===== config.mk =====
export PLATFORM = asap7
export DESIGN_NAME = byte_striping_ctrl
export DESIGN_NICKNAME = d
export VERILOG_FILES = /design/src/rtl/byte_striping_ctrl.sv
export SDC_FILE = /design/constraint.sdc
export NUM_CORES = 1
export LEC_CHECK = 0
export ABC_AREA = 1
export BUFFER_PORTS_ARGS = -buffer_cell BUFx2_ASAP7_75t_R
export CORE_MARGIN = 2
export CORE_UTILIZATION = 57
export CORNER = BC
export CTS_CLUSTER_SIZE = 20
export DETAILED_ROUTE_END_ITERATION = 16
export PLACE_DENSITY = 0.84
export REMOVE_ABC_BUFFERS = 1
export SLEW_MARGIN = 20
export SYNTH_ARGS = -nofsm -noshare
export SYNTH_HDL_FRONTEND = slang
export SYNTH_SLANG_ARGS = --single-unit

===== constraint.sdc =====
# times in ps, capacitances in fF
create_clock -name clk_f -period 210 [get_ports clk_f]
set_input_delay 31.5 -clock clk_f [delete_from_list [all_inputs] [get_ports clk_f]]
set_output_delay 31.5 -clock clk_f [all_outputs]
set_load 0.5 [all_outputs]

===== src/rtl/byte_striping_ctrl.sv =====
// rtl/byte_striping_ctrl.sv - round-robin 32-bit word striper for the PHY lane pair
//
// Purpose:
//   Takes one 32-bit word stream and drives the PHY lane pair. After start it
//   runs a link-up SYNC sequence. It then stripes words round-robin onto
//   lane 0 / lane 1, or onto lane 0 only in single-lane mode. A lone half
//   pair is padded out after an idle timeout or on stop.
//
// Optional feature:
//   LANE_SKP_EN - when defined, a skip beat (SKP_WORD on every enabled lane)
//   is inserted after every SKP_INTERVAL emissions in ACTIVE.
//
// Ports:
//   clk_f     in   1   single clock, rising edge
//   reset     in   1   synchronous, active-high
//   start     in   1   in IDLE: latch lane_cfg, enter SYNC
//   stop      in   1   in ACTIVE: flush then return to IDLE
//   lane_cfg  in   1   0 = two lanes, 1 = lane 0 only (sampled with start)
//   data_in   in   32  source word
//   valid_in  in   1   data_in valid
//   ready     out  1   word accepted when valid_in && ready
//   lane_0    out  32  lane 0 data (registered)
//   lane_1    out  32  lane 1 data (registered)
//   valid_0   out  1   lane 0 valid (registered)
//   valid_1   out  1   lane 1 valid (registered)
//   state     out  2   00 IDLE, 01 SYNC, 10 ACTIVE, 11 FLUSH

module byte_striping_ctrl #(
    parameter int unsigned SYNC_CYCLES  = 4,
    parameter logic [31:0] SYNC_WORD    = 32'hBCBCBCBC,
    parameter logic [31:0] PAD_WORD     = 32'h7C7C7C7C,
    parameter int unsigned IDLE_TIMEOUT = 3
`ifdef LANE_SKP_EN
    ,
    parameter int unsigned SKP_INTERVAL = 8,
    parameter logic [31:0] SKP_WORD     = 32'h1C1C1C1C
`endif
) (
    input  logic        clk_f,
    input  logic        reset,
    input  logic        start,
    input  logic        stop,
    input  logic        lane_cfg,
    input  logic [31:0] data_in,
    input  logic        valid_in,
    output logic        ready,
    output logic [31:0] lane_0,
    output logic [31:0] lane_1,
    output logic        valid_0,
    output logic        valid_1,
    output logic [1:0]  state
);

    typedef enum logic [1:0] {
        ST_IDLE   = 2'b00,
        ST_SYNC   = 2'b01,
        ST_ACTIVE = 2'b10,
        ST_FLUSH  = 2'b11
    } state_t;

    // Counters count 0..N-1, so $clog2(N) bits suffice (minimum 1 bit).
    localparam int SW = (SYNC_CYCLES  < 2) ? 1 : $clog2(SYNC_CYCLES);
    localparam int IW = (IDLE_TIMEOUT < 2) ? 1 : $clog2(IDLE_TIMEOUT);
    localparam logic [SW-1:0] SYNC_LAST = SW'(SYNC_CYCLES - 1);
    localparam logic [IW-1:0] IDLE_LAST = IW'(IDLE_TIMEOUT - 1);

    state_t        state_q, state_d;
    logic          mode_q, mode_d;          // 1 = single-lane
    logic [31:0]   hold_q, hold_d;
    logic          half_q, half_d;
    logic [IW-1:0] idle_q, idle_d;
    logic [SW-1:0] sync_q, sync_d;
    logic [15:0]   pair_q, pair_d;

    logic [31:0]   lane_0_d, lane_1_d;
    logic          valid_0_d, valid_1_d;
    logic          emit_data;
    logic          accept;
    logic          skip_beat;

`ifdef LANE_SKP_EN
    localparam int KW = (SKP_INTERVAL < 2) ? 1 : $clog2(SKP_INTERVAL);
    localparam logic [KW-1:0] SKP_LAST = KW'(SKP_INTERVAL - 1);
    logic          skip_pend_q, skip_pend_d;
    logic [KW-1:0] skip_cnt_q, skip_cnt_d;
    assign skip_beat = skip_pend_q;
`else
    assign skip_beat = 1'b0;
`endif

    // Registered state only, so ready never depends on valid_in.
    assign ready  = (state_q == ST_ACTIVE) && !skip_beat;
    assign accept = valid_in && ready;
    assign state  = state_q;

    always_comb begin
        state_d   = state_q;
        mode_d    = mode_q;
        hold_d    = hold_q;
        half_d    = half_q;
        idle_d    = idle_q;
        sync_d    = sync_q;
        pair_d    = pair_q;
        lane_0_d  = '0;
        lane_1_d  = '0;
        valid_0_d = 1'b0;
        valid_1_d = 1'b0;
        emit_data = 1'b0;
`ifdef LANE_SKP_EN
        skip_pend_d = skip_pend_q;
        skip_cnt_d  = skip_cnt_q;
`endif

        unique case (state_q)
            ST_IDLE: begin
                if (start) begin
                    mode_d  = lane_cfg;
                    sync_d  = '0;
                    state_d = ST_SYNC;
                end
            end

            ST_SYNC: begin
                lane_0_d  = SYNC_WORD;
                valid_0_d = 1'b1;
                if (!mode_q) begin
                    lane_1_d  = SYNC_WORD;
                    valid_1_d = 1'b1;
                end
                if (sync_q == SYNC_LAST) begin
                    sync_d  = '0;
                    state_d = ST_ACTIVE;
                end else begin
                    sync_d = sync_q + 1'b1;
                end
            end

            ST_ACTIVE: begin
                if (skip_beat) begin
                    // Half pair and idle counter are left untouched here.
`ifdef LANE_SKP_EN
                    lane_0_d  = SKP_WORD;
                    valid_0_d = 1'b1;
                    if (!mode_q) begin
                        lane_1_d  = SKP_WORD;
                        valid_1_d = 1'b1;
                    end
                    skip_pend_d = 1'b0;
`endif
                end else if (mode_q) begin
                    if (accept) begin
                        lane_0_d  = data_in;
                        valid_0_d = 1'b1;
                        emit_data = 1'b1;
                    end
                end else if (accept) begin
                    if (half_q) begin
                        lane_0_d  = hold_q;
                        lane_1_d  = data_in;
                        valid_0_d = 1'b1;
                        valid_1_d = 1'b1;
                        half_d    = 1'b0;
                        emit_data = 1'b1;
                    end else begin
                        hold_d = data_in;
                        half_d = 1'b1;
                    end
                    idle_d = '0;
                end else if (half_q) begin
                    // Timeout cycle: a word arriving now would have taken the
                    // accept branch above, so padding only happens when idle.
                    if (idle_q == IDLE_LAST) begin
                        lane_0_d  = hold_q;
                        lane_1_d  = PAD_WORD;
                        valid_0_d = 1'b1;
                        valid_1_d = 1'b1;
                        half_d    = 1'b0;
                        idle_d    = '0;
                        emit_data = 1'b1;
                    end else begin
                        idle_d = idle_q + 1'b1;
                    end
                end
                // The same-cycle word above is already processed.
                if (stop) begin
                    state_d = ST_FLUSH;
                end
            end

            ST_FLUSH: begin
                if (half_q) begin
                    lane_0_d  = hold_q;
                    lane_1_d  = PAD_WORD;
                    valid_0_d = 1'b1;
                    valid_1_d = 1'b1;
                    half_d    = 1'b0;
                    emit_data = 1'b1;
                end
                idle_d  = '0;
                state_d = ST_IDLE;
            end
        endcase

        if (emit_data) begin
            pair_d = pair_q + 16'd1;
        end

`ifdef LANE_SKP_EN
        if ((state_q == ST_ACTIVE) && emit_data) begin
            if (skip_cnt_q == SKP_LAST) begin
                skip_pend_d = 1'b1;
                skip_cnt_d  = '0;
            end else begin
                skip_cnt_d = skip_cnt_q + 1'b1;
            end
        end
        if (state_d != ST_ACTIVE) begin
            skip_pend_d = 1'b0;
            skip_cnt_d  = '0;
        end
`endif
    end

    always_ff @(posedge clk_f) begin
        if (reset) begin
            state_q <= ST_IDLE;
            mode_q  <= 1'b0;
            hold_q  <= '0;
            half_q  <= 1'b0;
            idle_q  <= '0;
            sync_q  <= '0;
            pair_q  <= '0;
            lane_0  <= '0;
            lane_1  <= '0;
            valid_0 <= 1'b0;
            valid_1 <= 1'b0;
`ifdef LANE_SKP_EN
            skip_pend_q <= 1'b0;
            skip_cnt_q  <= '0;
`endif
        end else begin
            state_q <= state_d;
            mode_q  <= mode_d;
            hold_q  <= hold_d;
            half_q  <= half_d;
            idle_q  <= idle_d;
            sync_q  <= sync_d;
            pair_q  <= pair_d;
            lane_0  <= lane_0_d;
            lane_1  <= lane_1_d;
            valid_0 <= valid_0_d;
            valid_1 <= valid_1_d;
`ifdef LANE_SKP_EN
            skip_pend_q <= skip_pend_d;
            skip_cnt_q  <= skip_cnt_d;
`endif
        end
    end

endmodule


===== asap7_excerpts/config.mk =====
# From asap7/config.mk (excerpt)
# A value set with ?= is a default, which the design's own settings replace.
export DONT_USE_CELLS          = *x1p*_ASAP7* *xp*_ASAP7*
export DONT_USE_CELLS          += SDF* ICG*
export MIN_ROUTING_LAYER       ?= M2
export MIN_CLK_ROUTING_LAYER   ?= M4
export MAX_ROUTING_LAYER       ?= M7

===== asap7_excerpts/tech.lef =====
# From asap7/lef/asap7_tech_1x_201209.lef (excerpt)
LAYER M2
  TYPE ROUTING ;
  DIRECTION HORIZONTAL ;
  WIDTH 0.018 ;
  PITCH 0.045 0.036 ;
END M2
LAYER M3
  TYPE ROUTING ;
  DIRECTION VERTICAL ;
  PITCH 0.036 ;
  WIDTH 0.018 ;
END M3
LAYER M4
  TYPE ROUTING ;
  DIRECTION HORIZONTAL ;
  PITCH 0.048 ;
  WIDTH 0.024 ;
END M4
LAYER M5
  TYPE ROUTING ;
  DIRECTION VERTICAL ;
  PITCH 0.048 ;
  WIDTH 0.024 ;
END M5
LAYER M6
  TYPE ROUTING ;
  DIRECTION HORIZONTAL ;
  PITCH 0.064 ;
  WIDTH 0.032 ;
END M6
LAYER M7
  TYPE ROUTING ;
  DIRECTION VERTICAL ;
  PITCH 0.064 ;
  WIDTH 0.032 ;
  TYPE ROUTING ;
  DIRECTION VERTICAL ;
END M7
# From asap7/lef/asap7sc7p5t_28_R_1x_220121a.lef (excerpt)
SITE asap7sc7p5t
  CLASS CORE ;
  SIZE 0.054 BY 0.270 ;
END asap7sc7p5t

===== asap7_excerpts/setRC.tcl =====
# From asap7/setRC.tcl (excerpt)
# Resistance in kohm and capacitance in fF, per um of wire. Final timing uses extracted values instead.
set_layer_rc -layer M2 -resistance 4.62311E-02 -capacitance 1.84542E-01
set_layer_rc -layer M3 -resistance 3.63251E-02 -capacitance 1.53955E-01
set_layer_rc -layer M4 -resistance 2.03083E-02 -capacitance 1.89434E-01
set_layer_rc -layer M5 -resistance 1.93005E-02 -capacitance 1.71593E-01
set_layer_rc -layer M6 -resistance 1.18619E-02 -capacitance 1.76146E-01
set_layer_rc -layer M7 -resistance 1.25311E-02 -capacitance 1.47030E-01
set_wire_rc -signal -resistance 3.23151E-02 -capacitance 1.73323E-01
set_wire_rc -clock -resistance 5.13971E-02 -capacitance 1.44549E-01

===== asap7_excerpts/cells.lib =====
/* An excerpt, not the whole library; the values are those that the flow read. Cells: for some kinds
   of gate, the type with the most instances after synthesis of run 1. It also covers part of the
   worst setup path after synthesis of run 1. Some of that path's arcs have their delay table, with
   only the index points near the path's slews and loads. Of an arc's conditions, only those that
   set its delay on the path are kept. All files have the units and conditions of the first.
   Everything else is left out. */
/* asap7/lib/NLDM/asap7sc7p5t_AO_RVT_FF_nldm_211120.lib.gz */
library (asap7sc7p5t_AO_RVT_FF_nldm_211120) {
  delay_model : table_lookup;
  capacitive_load_unit (1,ff);
  leakage_power_unit : "1pW";
  time_unit : "1ps";
  voltage_unit : "1V";
  input_threshold_pct_fall : 50;
  input_threshold_pct_rise : 50;
  nom_temperature : 0;
  nom_voltage : 0.77;
  output_threshold_pct_fall : 50;
  output_threshold_pct_rise : 50;
  slew_lower_threshold_pct_fall : 10;
  slew_lower_threshold_pct_rise : 10;
  slew_upper_threshold_pct_fall : 90;
  slew_upper_threshold_pct_rise : 90;
  operating_conditions (PVT_0P77V_0C) {
    process : 1;
    temperature : 0;
    voltage : 0.77;
  }
  cell (AOI21x1_ASAP7_75t_R) {
    area : 0.11664;
    leakage_power () {
      value : 80.7926;
    }
    pin (Y) {
      direction : output;
      function : "(!A1 * !B) + (!A2 * !B)";
    }
    pin (A1) {
      direction : input;
      capacitance : 1.23979;
    }
    pin (A2) {
      direction : input;
      capacitance : 1.08977;
    }
    pin (B) {
      direction : input;
      capacitance : 1.24162;
    }
  }
}
/* asap7/lib/NLDM/asap7sc7p5t_INVBUF_RVT_FF_nldm_220122.lib.gz */
library (asap7sc7p5t_INVBUF_RVT_FF_nldm_211120) {
  lu_table_template (delay_template_7x7_x1) {
    variable_1 : input_net_transition;
    variable_2 : total_output_net_capacitance;
  }
  cell (BUFx6f_ASAP7_75t_R) {
    area : 0.1458;
    pin (Y) {
      direction : output;
      function : "A";
      timing () {
        related_pin : "A";
        timing_sense : positive_unate;
        timing_type : combinational;
        cell_fall (delay_template_7x7_x1) {
          index_1 ("20, 40");
          index_2 ("5.76, 11.52");
          values ( \
            "18.0847, 20.795", \
            "22.59, 25.426" \
          );
        }
      }
    }
    pin (A) {
      direction : input;
      capacitance : 1.33316;
    }
  }
  cell (INVx1_ASAP7_75t_R) {
    area : 0.04374;
    leakage_power () {
      value : 32.6162;
    }
    pin (Y) {
      direction : output;
      function : "!A";
    }
    pin (A) {
      direction : input;
      capacitance : 0.683716;
    }
  }
}
/* asap7/lib/NLDM/asap7sc7p5t_OA_RVT_FF_nldm_211120.lib.gz */
library (asap7sc7p5t_OA_RVT_FF_nldm_211120) {
  lu_table_template (delay_template_7x7_x1) {
    variable_1 : input_net_transition;
    variable_2 : total_output_net_capacitance;
  }
  cell (OA21x2_ASAP7_75t_R) {
    area : 0.10206;
    pin (Y) {
      direction : output;
      function : "(A1 * B) + (A2 * B)";
      timing () {
        related_pin : "B";
        timing_sense : positive_unate;
        timing_type : combinational;
        when : "(A1 * !A2)";
        cell_rise (delay_template_7x7_x1) {
          index_1 ("10, 20");
          index_2 ("1.44, 2.88");
          values ( \
            "17.1387, 19.688", \
            "18.9316, 21.4773" \
          );
        }
      }
    }
    pin (A1) {
      direction : input;
      capacitance : 0.618357;
    }
    pin (A2) {
      direction : input;
      capacitance : 0.64849;
    }
    pin (B) {
      direction : input;
      capacitance : 0.636321;
    }
  }
  cell (OAI21x1_ASAP7_75t_R) {
    area : 0.11664;
    leakage_power () {
      value : 91.5746;
    }
    pin (Y) {
      direction : output;
      function : "(!A1 * !A2) + (!B)";
    }
    pin (A1) {
      direction : input;
      capacitance : 1.23921;
    }
    pin (A2) {
      direction : input;
      capacitance : 1.07892;
    }
    pin (B) {
      direction : input;
      capacitance : 1.37889;
    }
  }
}
/* asap7/lib/NLDM/asap7sc7p5t_SIMPLE_RVT_FF_nldm_211120.lib.gz */
library (asap7sc7p5t_SIMPLE_RVT_FF_nldm_250407) {
  lu_table_template (delay_template_7x7) {
    variable_1 : input_net_transition;
    variable_2 : total_output_net_capacitance;
  }
  cell (NAND3x1_ASAP7_75t_R) {
    area : 0.16038;
    cell_leakage_power : 109.163;
    leakage_power () {
      value : 109.163;
    }
    pin (Y) {
      direction : output;
      function : "(!A) + (!B) + (!C)";
    }
    pin (A) {
      direction : input;
      capacitance : 1.42068;
    }
    pin (B) {
      direction : input;
      capacitance : 1.38196;
    }
    pin (C) {
      direction : input;
      capacitance : 1.33341;
    }
  }
  cell (NAND3x2_ASAP7_75t_R) {
    area : 0.2916;
    pin (Y) {
      direction : output;
      function : "(!A) + (!B) + (!C)";
      timing () {
        related_pin : "A";
        timing_sense : negative_unate;
        timing_type : combinational;
        cell_rise (delay_template_7x7) {
          index_1 ("5, 10, 20");
          index_2 ("5.76, 11.52");
          values ( \
            "13.6905, 21.5681", \
            "15.2641, 23.216", \
            "18.5609, 26.5269" \
          );
        }
      }
    }
    pin (A) {
      direction : input;
      capacitance : 2.8911;
    }
    pin (B) {
      direction : input;
      capacitance : 2.82094;
    }
    pin (C) {
      direction : input;
      capacitance : 2.6173;
    }
  }
  cell (NOR2x2_ASAP7_75t_R) {
    area : 0.1458;
    pin (Y) {
      direction : output;
      function : "(!A * !B)";
      timing () {
        related_pin : "B";
        timing_sense : negative_unate;
        timing_type : combinational;
        cell_fall (delay_template_7x7) {
          index_1 ("40, 80");
          index_2 ("5.76, 11.52, 23.04");
          values ( \
            "20.1329, 28.7236, 42.6161", \
            "26.023, 37.358, 54.6758" \
          );
        }
      }
    }
    pin (A) {
      direction : input;
      capacitance : 2.10831;
    }
    pin (B) {
      direction : input;
      capacitance : 2.22658;
    }
  }
}
/* asap7/lib/NLDM/asap7sc7p5t_SEQ_RVT_FF_nldm_220123.lib */
library (asap7sc7p5t_SEQ_RVT_FF_nldm_220123) {
  lu_table_template (delay_template_7x7) {
    variable_1 : input_net_transition;
    variable_2 : total_output_net_capacitance;
  }
  cell (DFFHQNx1_ASAP7_75t_R) {
    area : 0.2916;
    leakage_power () {
      value : 150.698;
    }
    pin (QN) {
      direction : output;
      function : "IQN";
      timing () {
        related_pin : "CLK";
        timing_sense : non_unate;
        timing_type : rising_edge;
        cell_rise (delay_template_7x7) {
          index_1 ("5, 10, 20");
          index_2 ("0.72, 1.44");
          values ( \
            "33.7549, 37.0862", \
            "35.3278, 38.6193", \
            "37.8917, 41.225" \
          );
        }
      }
    }
    pin (CLK) {
      direction : input;
      capacitance : 0.52201;
    }
    pin (D) {
      direction : input;
      capacitance : 0.62135;
    }
    ff (IQN,IQNN) {
      clocked_on : "CLK";
      next_state : "!D";
    }
  }
}

The excerpt's cells in the synthesized netlist of run 1.
Cells by type: INVx1 (number 141, area 6.167 um^2); DFFHQNx1 (number 106, area 30.910 um^2); AOI21x1 (number 104, area 12.131 um^2); NAND3x1 (number 34, area 5.453 um^2); OAI21x1 (number 34, area 3.966 um^2); OA21x2 (number 34, area 3.470 um^2); BUFx6f (number 6, area 0.875 um^2); NOR2x2 (number 5, area 0.729 um^2); NAND3x2 (number 1, area 0.292 um^2); types not in the excerpt (19) (number 121, area 11.270 um^2); total (number 586, area 75.262 um^2).

Worst setup path after synthesis of run 1, arc by arc. Ideal clock, no wire load.

Path kind: register -> register. Launch clock arrival: 0.0 ps.

Arc by arc: DFFHQNx1 (pins CLK -> QN, edges rise -> rise, input transition 0.0 ps, fanout 1, load 1.33 fF, cell delay 35.1 ps, arrival at the output 35.1 ps); BUFx6f (pins A -> Y, edges rise -> rise, input transition 16.7 ps, fanout 9, load 11.20 fF, cell delay 18.9 ps, arrival at the output 54.0 ps); INVx3 (pins A -> Y, edges rise -> fall, input transition 14.8 ps, fanout 3, load 4.31 fF, cell delay 8.8 ps, arrival at the output 62.7 ps); NAND3x2 (pins A -> Y, edges fall -> rise, input transition 10.7 ps, fanout 8, load 10.24 fF, cell delay 21.7 ps, arrival at the output 84.4 ps); NOR2x2 (pins B -> Y, edges rise -> fall, input transition 41.3 ps, fanout 10, load 10.08 fF, cell delay 26.8 ps, arrival at the output 111.2 ps); BUFx6f (pins A -> Y, edges fall -> fall, input transition 33.5 ps, fanout 10, load 10.90 fF, cell delay 23.6 ps, arrival at the output 134.8 ps); AOI21x1 (pins A2 -> Y, edges fall -> rise, input transition 13.5 ps, fanout 1, load 0.64 fF, cell delay 9.2 ps, arrival at the output 144.0 ps); OA21x2 (pins B -> Y, edges rise -> rise, input transition 12.3 ps, fanout 1, load 0.62 fF, cell delay 16.1 ps, arrival at the output 160.1 ps).

Arrival: 160.1 ps. Required time: 194.9 ps. Setup slack: 34.9 ps.

==> impl_metrics.ini, run 1 <==
[detailed_routing]
drt_first_pass_iters = 4
dr.first_iter.drc_count = 71
residual_drc_count = 0
via_count = 5261
detail-route-antenna-nets = 0
viasPerCell = 6.51
avgRoutedWirePerCell_um = 1.92
drt_wl_total_mm = 1.55

[clock_network]
ctsRootBufferMaster = BUFx4_ASAP7_75t_R
clk-insertion-delay-late_ps = 49
tritoncts_clock_tree = built
cts-root-to-sink-buffers = 2
clk_transition_reported_paths_ps = 22
cts_inserted_buffers = 9
number_of_clock_sinks_seen_by_cts = 106
cts_setup_buffers = 0
clock_tree.htree_level_count = 3

[sta]
finalClockSkew_ps = 3.47
final_hold_viol_count = 0
postLayoutSetupSlackWorst_ps = 8.56
setup_violations = 0
relSlewSlack_pct = 62.0
tns_ps = 0
worstMarginPinSlew_ps = 122
final-max-slew-violation-count = 0
period_minus_slack_ps = 201
grt_setup_unrepaired = false
max_clock_freq_ghz = 4.96
fin_crit_sh_pct = 95.9

[power]
clkPwrFrac_pct = 34.5
vdd_drop_max_mv = 6.30
power.share.sequential_pct = 53.1
netSwitchingPower_w = 0.000369
internal-power_w = 0.00109
total_leakage_power_nw = 53.2
power_frac_comb_pct = 12.4
cellPowerDensity_nw_per_um2 = 16400
sw_frac_of_total_pct = 25.2

[critical_path]
r2r_end = lane_1[4]
cpPeakStageDelay_ps = 58
critPathMaxFanout = 6
reg2reg_depth = 9
critPathKind = flip-flop to output port
critPathLaunchType = flip-flop
cp-startpoint = state[0]
crit_path_top_delay_cell = DFFHQNx2_ASAP7_75t_R
cp.required_ps = 179
crit_path_end = ready
critical_path.reg2reg.startpoint = state[0]
worstPathCellList = BUFx3 > INVx8 > NOR2x2 > BUFx2
timing.reg2reg.setup_slack_ps = 10
critPathCaptureType = output port
signal_arrival_time_at_the_worst_endpoint_ps = 170

[yosys]
async_flop_share_pct = 0
synth-seq-cells = 106
ys_seq_area_share_pct = 41.1
synth_area_per_cell_sq_um = 0.128
netlist-cell-type-count = 28
synth_top_cell_area_share_pct = 41.1
ys_top_cells_by_area = DFFHQNx1_ASAP7_75t_R, AOI21x1_ASAP7_75t_R, INVx1_ASAP7_75t_R
synth_most_common_cell = INVx1_ASAP7_75t_R
synth_common_cells = INVx1_ASAP7_75t_R, DFFHQNx1_ASAP7_75t_R, AOI21x1_ASAP7_75t_R
synthDominantAreaCellType = DFFHQNx1_ASAP7_75t_R
combined_area_of_all_synthesized_cells_sq_um = 75.3
synth_warnings = 1
synthesis.instances = 586
postSynth.topFlopCell = DFFHQNx1_ASAP7_75t_R

[cells_and_area]
final_layout_size_suffix_gt1_share_pct = 32.4
area.growth.synth_to_final_pct = 18.2
fin_nets = 759
antenna_cells_inserted = 0
fill_cells = 619

[floorplanning]
fp.dieArea_sq_um = 240
floorplan.rows = 41
floorplan.die.width_um = 15.5
placeable_core_area_sq_um = 126
starting_density_of_the_core_pct = 59.7
floorplan.die.height_um = 15.5
num_io_pins = 107

[global_routing]
grt_use_total_pct = 7.92
largest_net_degree_at_the_start_of_global_routing = 45
vias_in_the_first_global_route = 5147
gr-total-overflow = 0
first_pass_grt_wire_length_mm = 2.52

[placement]
port-buffer-count = 106
place.detailed.hpwl_mm = 1.18
place_congestion = 0.568
place_worst_setup_slack_ps = 13.8

[run]
maxCapViolCount = 0

[outcome]
outcome = completed

[min_path]
holdCritPathClass = primary input to flip-flop
==> flip-flops by register name, indices dropped and copies added, names as in the netlist <==
| register | count |
|---|---|
| hold_q | 32 |
| half_q | 1 |
| lane_1 | 32 |
| sync_q | 2 |
| idle_q | 2 |
| state | 2 |
| valid_0 | 1 |
| mode_q | 1 |
| lane_0 | 32 |
| valid_1 | 1 |
==> area by class of cell <==
cell class	instances	area (sq um)	share of cell area, %
Clock buffer	14	2.01	2.26
Multi-Input combinational cell	293	34.1	38.3
Timing Repair Buffer	164	12.8	14.4
Inverter	147	6.62	7.44
Tap cell	82	2.39	2.69
Sequential cell	106	30.9	34.8
Clock inverter	2	0.146	0.164
==> per-layer routing <==
metal	GRT usage (%)	routed length, um	up-vias
M1	-	-	2119
M2	16.6	542	2740
M3	16.6	780	315
M4	2.28	146	87
M5	2.88	85	0
M6	0	0	0
M7	0	0	-
==> kinds of logic (layout without fill, tap and decap cells) <==
kind of cell / count (synthesis) / after routing / share of synthesized area [%]
DFF: 106 / 106 / 41.1
and+or+nand+nor: 113 / 113 / 17.9
AOI/OAI and AO/OA: 180 / 180 / 27.4
buffers and inverters: 187 / 327 / 13.7
==> what timing repair did <==
action	CTS	global route
hold buffers	30	0
setup endpoints to repair	0	3
gates resized for setup	0	1
hold endpoints to repair	34	0
==> power by group through the flow <==
stage,clock (W),sequential (W),combinational [W]
detailed placement,0,0.000808,0.000168
floorplan,0,0.000810,0.000103
global placement,0,0.000808,0.000165
global route,0.000525,0.000777,0.000189
finish,0.000505,0.000777,0.000181
CTS,0.000508,0.000776,0.000181
==> cells in the final DEF, fill, tap and decap left out <==
master / Yosys / layout
AOI221x1_ASAP7_75t_R: 1 / 1
BUFx3_ASAP7_75t_R: 10 / 21
OAI21x1_ASAP7_75t_R: 34 / 34
OR4x1_ASAP7_75t_R: 21 / 21
INVx8_ASAP7_75t_R: 1 / 1
DFFHQNx2_ASAP7_75t_R: 0 / 1
NAND3x2_ASAP7_75t_R: 1 / 1
NAND3x1_ASAP7_75t_R: 34 / 34
OA21x2_ASAP7_75t_R: 34 / 34
AO21x1_ASAP7_75t_R: 4 / 4
INVx1_ASAP7_75t_R: 141 / 141
BUFx4_ASAP7_75t_R: 0 / 9
AOI211x1_ASAP7_75t_R: 2 / 2
INVx2_ASAP7_75t_R: 4 / 4
NOR2x1_ASAP7_75t_R: 6 / 6
NOR2x2_ASAP7_75t_R: 5 / 5
BUFx12_ASAP7_75t_R: 0 / 2
NAND2x1_ASAP7_75t_R: 25 / 25
AOI21x1_ASAP7_75t_R: 104 / 104
NOR3x1_ASAP7_75t_R: 1 / 1
OA211x2_ASAP7_75t_R: 1 / 1
BUFx24_ASAP7_75t_R: 0 / 1
BUFx4f_ASAP7_75t_R: 1 / 1
INVx3_ASAP7_75t_R: 1 / 3
AND3x1_ASAP7_75t_R: 13 / 13
DFFHQNx1_ASAP7_75t_R: 106 / 105
BUFx6f_ASAP7_75t_R: 6 / 7
OR2x2_ASAP7_75t_R: 1 / 1
AND2x2_ASAP7_75t_R: 2 / 2
NAND2x2_ASAP7_75t_R: 4 / 4
BUFx2_ASAP7_75t_R: 20 / 137
==> metrics by stage <==
stage	hold WS, ps	cells	instance area (sq um)	utilization, %	power, W
after CTS	0.162	808	88.9	70.5	0.00147
final	1.66	808	88.9	70.5	0.00146
after global routing	0.227	808	88.9	70.5	0.00149
after global placement	44.9	762	84.6	67.0	0.000973
after detailed placement	46.5	762	84.6	67.0	0.000976
after floorplan	26.2	546	71.6	-	0.000912
==> how the worst min path moves through the flow <==
stage	end	cells past startpoint	start
3_3_place_gp	sync_q[0]	2	sync_q[0]
3_5_place_dp	sync_q[0]	2	sync_q[0]
5_1_grt	lane_0[3]	3	data_in[3]
6_report	lane_0[3]	3	data_in[3]
4_1_cts	lane_0[3]	3	data_in[3]
2_1_floorplan	half_q	1	reset
==> worst max-delay path: cells and delay by family, from the launching register on <==
kind | cells | cell delay [ps]
buf+inv | 3 | 48
flops | 1 | 58
simple gates | 1 | 12
(Power assumes the default switching activity.)
==> run 2: changes to the inputs <==
--- a/config.mk
+++ b/config.mk
@@ -8,11 +8,11 @@
 export ABC_AREA = 1
 export BUFFER_PORTS_ARGS = -buffer_cell BUFx2_ASAP7_75t_R
 export CORE_MARGIN = 2
-export CORE_UTILIZATION = 57
+export CORE_UTILIZATION = 61
 export CORNER = BC
 export CTS_CLUSTER_SIZE = 20
 export DETAILED_ROUTE_END_ITERATION = 16
-export PLACE_DENSITY = 0.84
+export PLACE_DENSITY = 0.89
 export REMOVE_ABC_BUFFERS = 1
 export SLEW_MARGIN = 20
 export SYNTH_ARGS = -nofsm -noshare
==> constraint.sdc (replaced) <==
# times in ps, capacitances in fF
create_clock -name clk_f -period 240 [get_ports clk_f]
set_input_delay 36 -clock clk_f [delete_from_list [all_inputs] [get_ports clk_f]]
set_output_delay 36 -clock clk_f [all_outputs]
set_load 2 [all_outputs]
==> run 2 against run 1 <==
  * Highest routed layer unchanged
  * Final cell count shrank 2.5%
  * Power shrank 15%
  * Clock-buffer cell count down 2
  * Worst hold slack worse by 1.3 ps
  * Critical path type is now flip-flop to flip-flop
==> impl_metrics.ini, run 2 (synthesis results as in run 1) <==
[power]
total_power_w = 0.00124
clkPwrFrac_pct = 32.9
internal-power_w = 0.000903
cellPowerDensity_nw_per_um2 = 14300
vdd_drop_max_mv = 11.4
netSwitchingPower_w = 0.000340
total_leakage_power_nw = 51.6
sw_frac_of_total_pct = 27.3
power_frac_comb_pct = 12.3
power.share.sequential_pct = 54.7

[cells_and_area]
final_common_cell = INVx1_ASAP7_75t_R
area.growth.synth_to_final_pct = 15.8
post-route-util_pct = 73.3
antenna_cells_inserted = 0
reg_top3 = hold_q: 32 flops, lane_0: 32 flops, lane_1: 32 flops
fin_nets = 741
final_layout_size_suffix_gt1_share_pct = 30.5
mostFrequentLayoutCells = INVx1_ASAP7_75t_R, BUFx2_ASAP7_75t_R, DFFHQNx1_ASAP7_75t_R

[global_routing]
gr-total-overflow = 0
vias_in_the_first_global_route = 4928
grt_use_total_pct = 8.12
first_pass_grt_wire_length_mm = 2.44
largest_net_degree_at_the_start_of_global_routing = 47

[floorplanning]
fp.dieArea_sq_um = 228
floorplan.rows = 40
floorplan.die.width_um = 15.1
floorplan.die.height_um = 15.1
placeable_core_area_sq_um = 119
starting_density_of_the_core_pct = 63.3
num_io_pins = 107

[clock_network]
cts-resized-gates = 0
clock_tree.htree_level_count = 3
cts_setup_buffers = 0
cts_inserted_buffers = 9
ctsRootBufferMaster = BUFx4_ASAP7_75t_R
clk_transition_reported_paths_ps = 23
clk-insertion-delay-late_ps = 50
cts-root-to-sink-buffers = 2
number_of_clock_sinks_seen_by_cts = 106
tritoncts_clock_tree = built

[detailed_routing]
drt_first_pass_iters = 4
avgRoutedWirePerCell_um = 1.92
residual_drc_count = 0
via_count = 5238
dr.first_iter.drc_count = 118
drt_wl_total_mm = 1.52
detail-route-antenna-nets = 0
viasPerCell = 6.65

[critical_path]
crit_family = flip-flops
critPathLaunchType = flip-flop
crit_path_top_delay_cell = DFFHQNx1_ASAP7_75t_R
cp.required_ps = 279
cpPeakStageDelay_ps = 70
signal_arrival_time_at_the_worst_endpoint_ps = 261
critPathKind = flip-flop to flip-flop
critPathMaxFanout = 46
critPathCaptureType = flip-flop
crit_buf_inv = 2
worst-path-stages = 5
worstPathCellList = NAND2x1 > AND2x2 > INVx2 > BUFx6f > AOI21x1
reg2reg_depth = 5

[sta]
final_hold_viol_count = 0
relSlewSlack_pct = 58.6
setup_violations = 0
max_clock_freq_ghz = 4.51
period_minus_slack_ps = 222
final-max-slew-violation-count = 0
grt_setup_unrepaired = false
fin_crit_sh_pct = 92.4
postLayoutSetupSlackWorst_ps = 18.1
finalClockSkew_ps = 3.82
worstMarginPinSlew_ps = 132

[placement]
place.detailed.hpwl_mm = 1.15
port-buffer-count = 106
place_worst_setup_slack_ps = 26.9
place_congestion = 0.560

[min_path]
holdPathStages = 3
holdCritPathClass = primary input to flip-flop

[outcome]
outcome = completed

[run]
maxCapViolCount = 0
[run 2: cell type report]
| cell class | instances | area [sq um] |
|---|---|---|
| well taps | 80 | 2.33 |
| fillers | 539 | 31.8 |
| flip-flops and latches | 106 | 30.9 |
| multi-input cells | 293 | 34.1 |
| repair buffers | 146 | 11.3 |
| clock inverters | 4 | 0.379 |
| inverters | 147 | 6.62 |
| clock buffers | 12 | 1.55 |
[run 2: path summary, 6_finish.rpt]
check              startpoint         end  slack (ps)
setup / recovery     state[0]   lane_1[5]          18
setup reg to reg     state[0]   lane_1[5]          18
hold / removal    data_in[27]  lane_0[27]         0.3
hold reg to reg    hold_q[16]  lane_0[16]          46
[run 2: stage by stage]
stage               cells  hold WS [ps]  setup TNS, ps  cell area, sq um
floorplan             546          30.7          -4059              71.6
global placement      752          43.8              0              83.8
detailed placement    752          45.7              0              83.8
CTS                   778        0.0519              0              86.5
global route          788         0.209              0              87.2
finish                788         0.326              0              87.2
[run 2: power by group through the flow]
| stage | logic (W) | registers [W] | clock network [W] |
|---|---|---|---|
| 6_report | 0.000153 | 0.000680 | 0.000409 |
| 5_1_grt | 0.000160 | 0.000681 | 0.000429 |
| 4_1_cts | 0.000149 | 0.000680 | 0.000410 |
| 3_5_place_dp | 0.000145 | 0.000708 | 0 |
| 3_3_place_gp | 0.000143 | 0.000707 | 0 |
| 2_1_floorplan | 0.0000939 | 0.000708 | 0 |
[run 2: worst reg2reg max path, stage delays in order, from the launching register on]
cell	delay [ps]
DFFHQNx1_ASAP7_75t_R	70
NAND2x1_ASAP7_75t_R	31
AND2x2_ASAP7_75t_R	21
INVx2_ASAP7_75t_R	6
BUFx6f_ASAP7_75t_R	22
AOI21x1_ASAP7_75t_R	61
[run 2: per-layer routing]
| layer | vias to the layer above | share of wire (%) | routed length, um | global-route usage [%] |
|---|---|---|---|---|
| M6 | 0 | 0 | 0 | 0 |
| M7 | - | 0 | 0 | 0 |
| M4 | 74 | 9.8 | 148 | 2.57 |
| M3 | 324 | 51 | 769 | 17.0 |
| M1 | 2083 | - | - | - |
| M5 | 0 | 4.5 | 68 | 2.67 |
| M2 | 2757 | 35 | 530 | 17.1 |
[run 2: what timing repair did]
item,4_1_cts,5_1_grt
endpoints found under the hold margin,10,10
endpoints found under the setup margin,0,0
hold buffers,10,10
==> run 3: changes to the inputs <==
--- a/config.mk
+++ b/config.mk
@@ -6,12 +6,12 @@
 export NUM_CORES = 1
 export LEC_CHECK = 0
 export ABC_AREA = 1
-export BUFFER_PORTS_ARGS = -buffer_cell BUFx2_ASAP7_75t_R
 export CORE_MARGIN = 2
-export CORE_UTILIZATION = 61
+export CORE_UTILIZATION = 68
 export CORNER = BC
 export CTS_CLUSTER_SIZE = 20
 export DETAILED_ROUTE_END_ITERATION = 16
+export DONT_BUFFER_PORTS = 1
 export PLACE_DENSITY = 0.89
 export REMOVE_ABC_BUFFERS = 1
 export SLEW_MARGIN = 20
==> run 3 against run 2 <==
  * Clock skew grew 1.8 ps
  * Worst hold slack gained 2.7 ps
  * Critical path depth grew 2
  * Die area shrank 7.6%
  * Power grew 2.8%
  * Maximum frequency shrank 0.63%
  * Critical path type unchanged
  * Largest cell class unchanged
  * Largest power group unchanged
  * Highest routed layer unchanged
==> impl_metrics.ini, run 3 (synthesis results as in run 1) <==
[outcome]
outcome = completed

[detailed_routing]
dr.first_iter.drc_count = 86
via_count = 5109
drt_first_pass_iters = 3
detail-route-antenna-nets = 0
residual_drc_count = 0
drt_wl_total_mm = 1.54
routed_m2_length_um = 514
routed-wl-m4_um = 169
dr.max_layer_used = M5
viasPerCell = 6.99
avgRoutedWirePerCell_um = 2.11
m3RoutedLength_um = 783

[power]
vdd_drop_max_mv = 7.30
total_leakage_power_nw = 48.5
total_power_w = 0.00128
cellPowerDensity_nw_per_um2 = 15300

[cells_and_area]
final_layout_size_suffix_gt1_share_pct = 24.9
final_common_cell = INVx1_ASAP7_75t_R
layout.cell_area.non_filler_sq_um = 83.4
antenna_cells_inserted = 0
fill_cells = 458
reg_top3 = hold_q: 32 flops, lane_0: 32 flops, lane_1: 32 flops
fin_nets = 688
area.growth.synth_to_final_pct = 10.8
mostFrequentLayoutCells = INVx1_ASAP7_75t_R, DFFHQNx1_ASAP7_75t_R, AOI21x1_ASAP7_75t_R

[global_routing]
largest_net_degree_at_the_start_of_global_routing = 37
vias_in_the_first_global_route = 4830
gr-total-overflow = 0
grt_use_total_pct = 8.75
first_pass_grt_wire_length_mm = 2.41

[clock_network]
clk_transition_reported_paths_ps = 37
number_of_clock_sinks_seen_by_cts = 106
cts_setup_buffers = 0
cts-resized-gates = 0
ctsRootBufferMaster = BUFx2_ASAP7_75t_R
clock_tree.htree_level_count = 3
cts-root-to-sink-buffers = 2
cts_inserted_buffers = 9
tritoncts_clock_tree = built
clk-insertion-delay-late_ps = 52

[critical_path]
crit_buf_inv = 3
critPathMaxFanout = 15
crit_path_top_delay_cell = DFFHQNx1_ASAP7_75t_R
critPathCaptureType = flip-flop
critPathLaunchType = flip-flop
worstPathCellList = INVx3 > NAND3x2 > NOR2x2 > BUFx6f > NAND3x1 > BUFx2 > OAI21x1
cp.required_ps = 289
r2r_end = lane_0[6]
timing.reg2reg.setup_slack_ps = 17
signal_arrival_time_at_the_worst_endpoint_ps = 272
cpPeakStageDelay_ps = 49
critPathKind = flip-flop to flip-flop
reg2reg_depth = 7
critical_path.reg2reg.startpoint = state[1]
crit_family = simple AND/OR/NAND/NOR gates

[sta]
max_clock_freq_ghz = 4.48
period_minus_slack_ps = 223
grt_setup_unrepaired = false
postLayoutSetupSlackWorst_ps = 16.7
final_hold_viol_count = 0
worstMarginPinSlew_ps = 204
final-max-slew-violation-count = 0
finalClockSkew_ps = 5.61
fin_crit_sh_pct = 93.0
relSlewSlack_pct = 36.1
setup_violations = 0

[placement]
placed_cell_area_sq_um = 76.0
place_worst_setup_slack_ps = 29.5
port-buffer-count = 0
place_congestion = 0.545
place.detailed.hpwl_mm = 1.09

[min_path]
holdPathStages = 3
holdCritPathClass = primary input to flip-flop
timing.hold.worst_endpoint = lane_0[4]
hp-start = data_in[4]

[run]
maxCapViolCount = 0

[floorplanning]
starting_density_of_the_core_pct = 70.4
floorplan.die.width_um = 14.5
placeable_core_area_sq_um = 107
fp.dieArea_sq_um = 211
floorplan.die.height_um = 14.5
num_io_pins = 107
floorplan.rows = 38
-- run 3: cell type report --
cell class,instances,area (sq um),area share (%)
Timing Repair Buffer,93,7.48,8.97
Inverter,147,6.62,7.93
Sequential cell,106,30.9,37.0
Tap cell,76,2.22,2.66
Clock buffer,15,2.07,2.48
Multi-Input combinational cell,293,34.1,40.8
Clock inverter,1,0.0729,0.0874
-- run 3: through the flow --
step                      TNS, ps  hold WS, ps  utilization [%]  instances
after detailed placement        0         36.5             71.0        642
final                           0         3.04             78.0        731
after CTS                       0        0.346             77.4        722
after global placement          0         36.4             71.0        642
after floorplan             -4059         30.7                -        546
after global routing            0        0.721             78.0        731
-- run 3: report_power, final --
part | switching (W) | internal (W) | leakage [nW]
Sequential | 0.00000533 | 0.000675 | 17.5
Clock | 0.000222 | 0.000218 | 1.80
Combinational | 0.0000992 | 0.0000579 | 29.2
Total | 0.000326 | 0.000952 | 48.5
-- run 3: timing repair --
item / in CTS / in global routing
endpoints found under the hold margin: 103 / 8
endpoints found under the setup margin: 0 / 0
hold buffers: 64 / 9
-- run 3: metal layers --
metal  vias to the layer above  track usage, %
M1                        1977               -
M2                        2676            17.5
M3                         370            18.8
M4                          86            2.99
M5                           0            3.12
M6                           0               0
M7                           -               0
-- run 3: worst max-delay path by stage --
stage              from          to  cells past startpoint
6_report       state[1]   lane_0[6]                      7
5_1_grt        state[1]   lane_0[6]                      7
4_1_cts           reset  lane_0[22]                      7
3_5_place_dp   state[0]  lane_0[11]                      8
3_3_place_gp   state[0]  lane_0[23]                      8
2_1_floorplan  state[1]   lane_0[0]                      5
-- run 3: worst reg2reg max path, stage delays in order, from the launching register on --
cell and delay [ps]:
DFFHQNx1_ASAP7_75t_R 49, INVx3_ASAP7_75t_R 13, NAND3x2_ASAP7_75t_R 35, NOR2x2_ASAP7_75t_R 46
BUFx6f_ASAP7_75t_R 32, NAND3x1_ASAP7_75t_R 18, BUFx2_ASAP7_75t_R 19, OAI21x1_ASAP7_75t_R 8
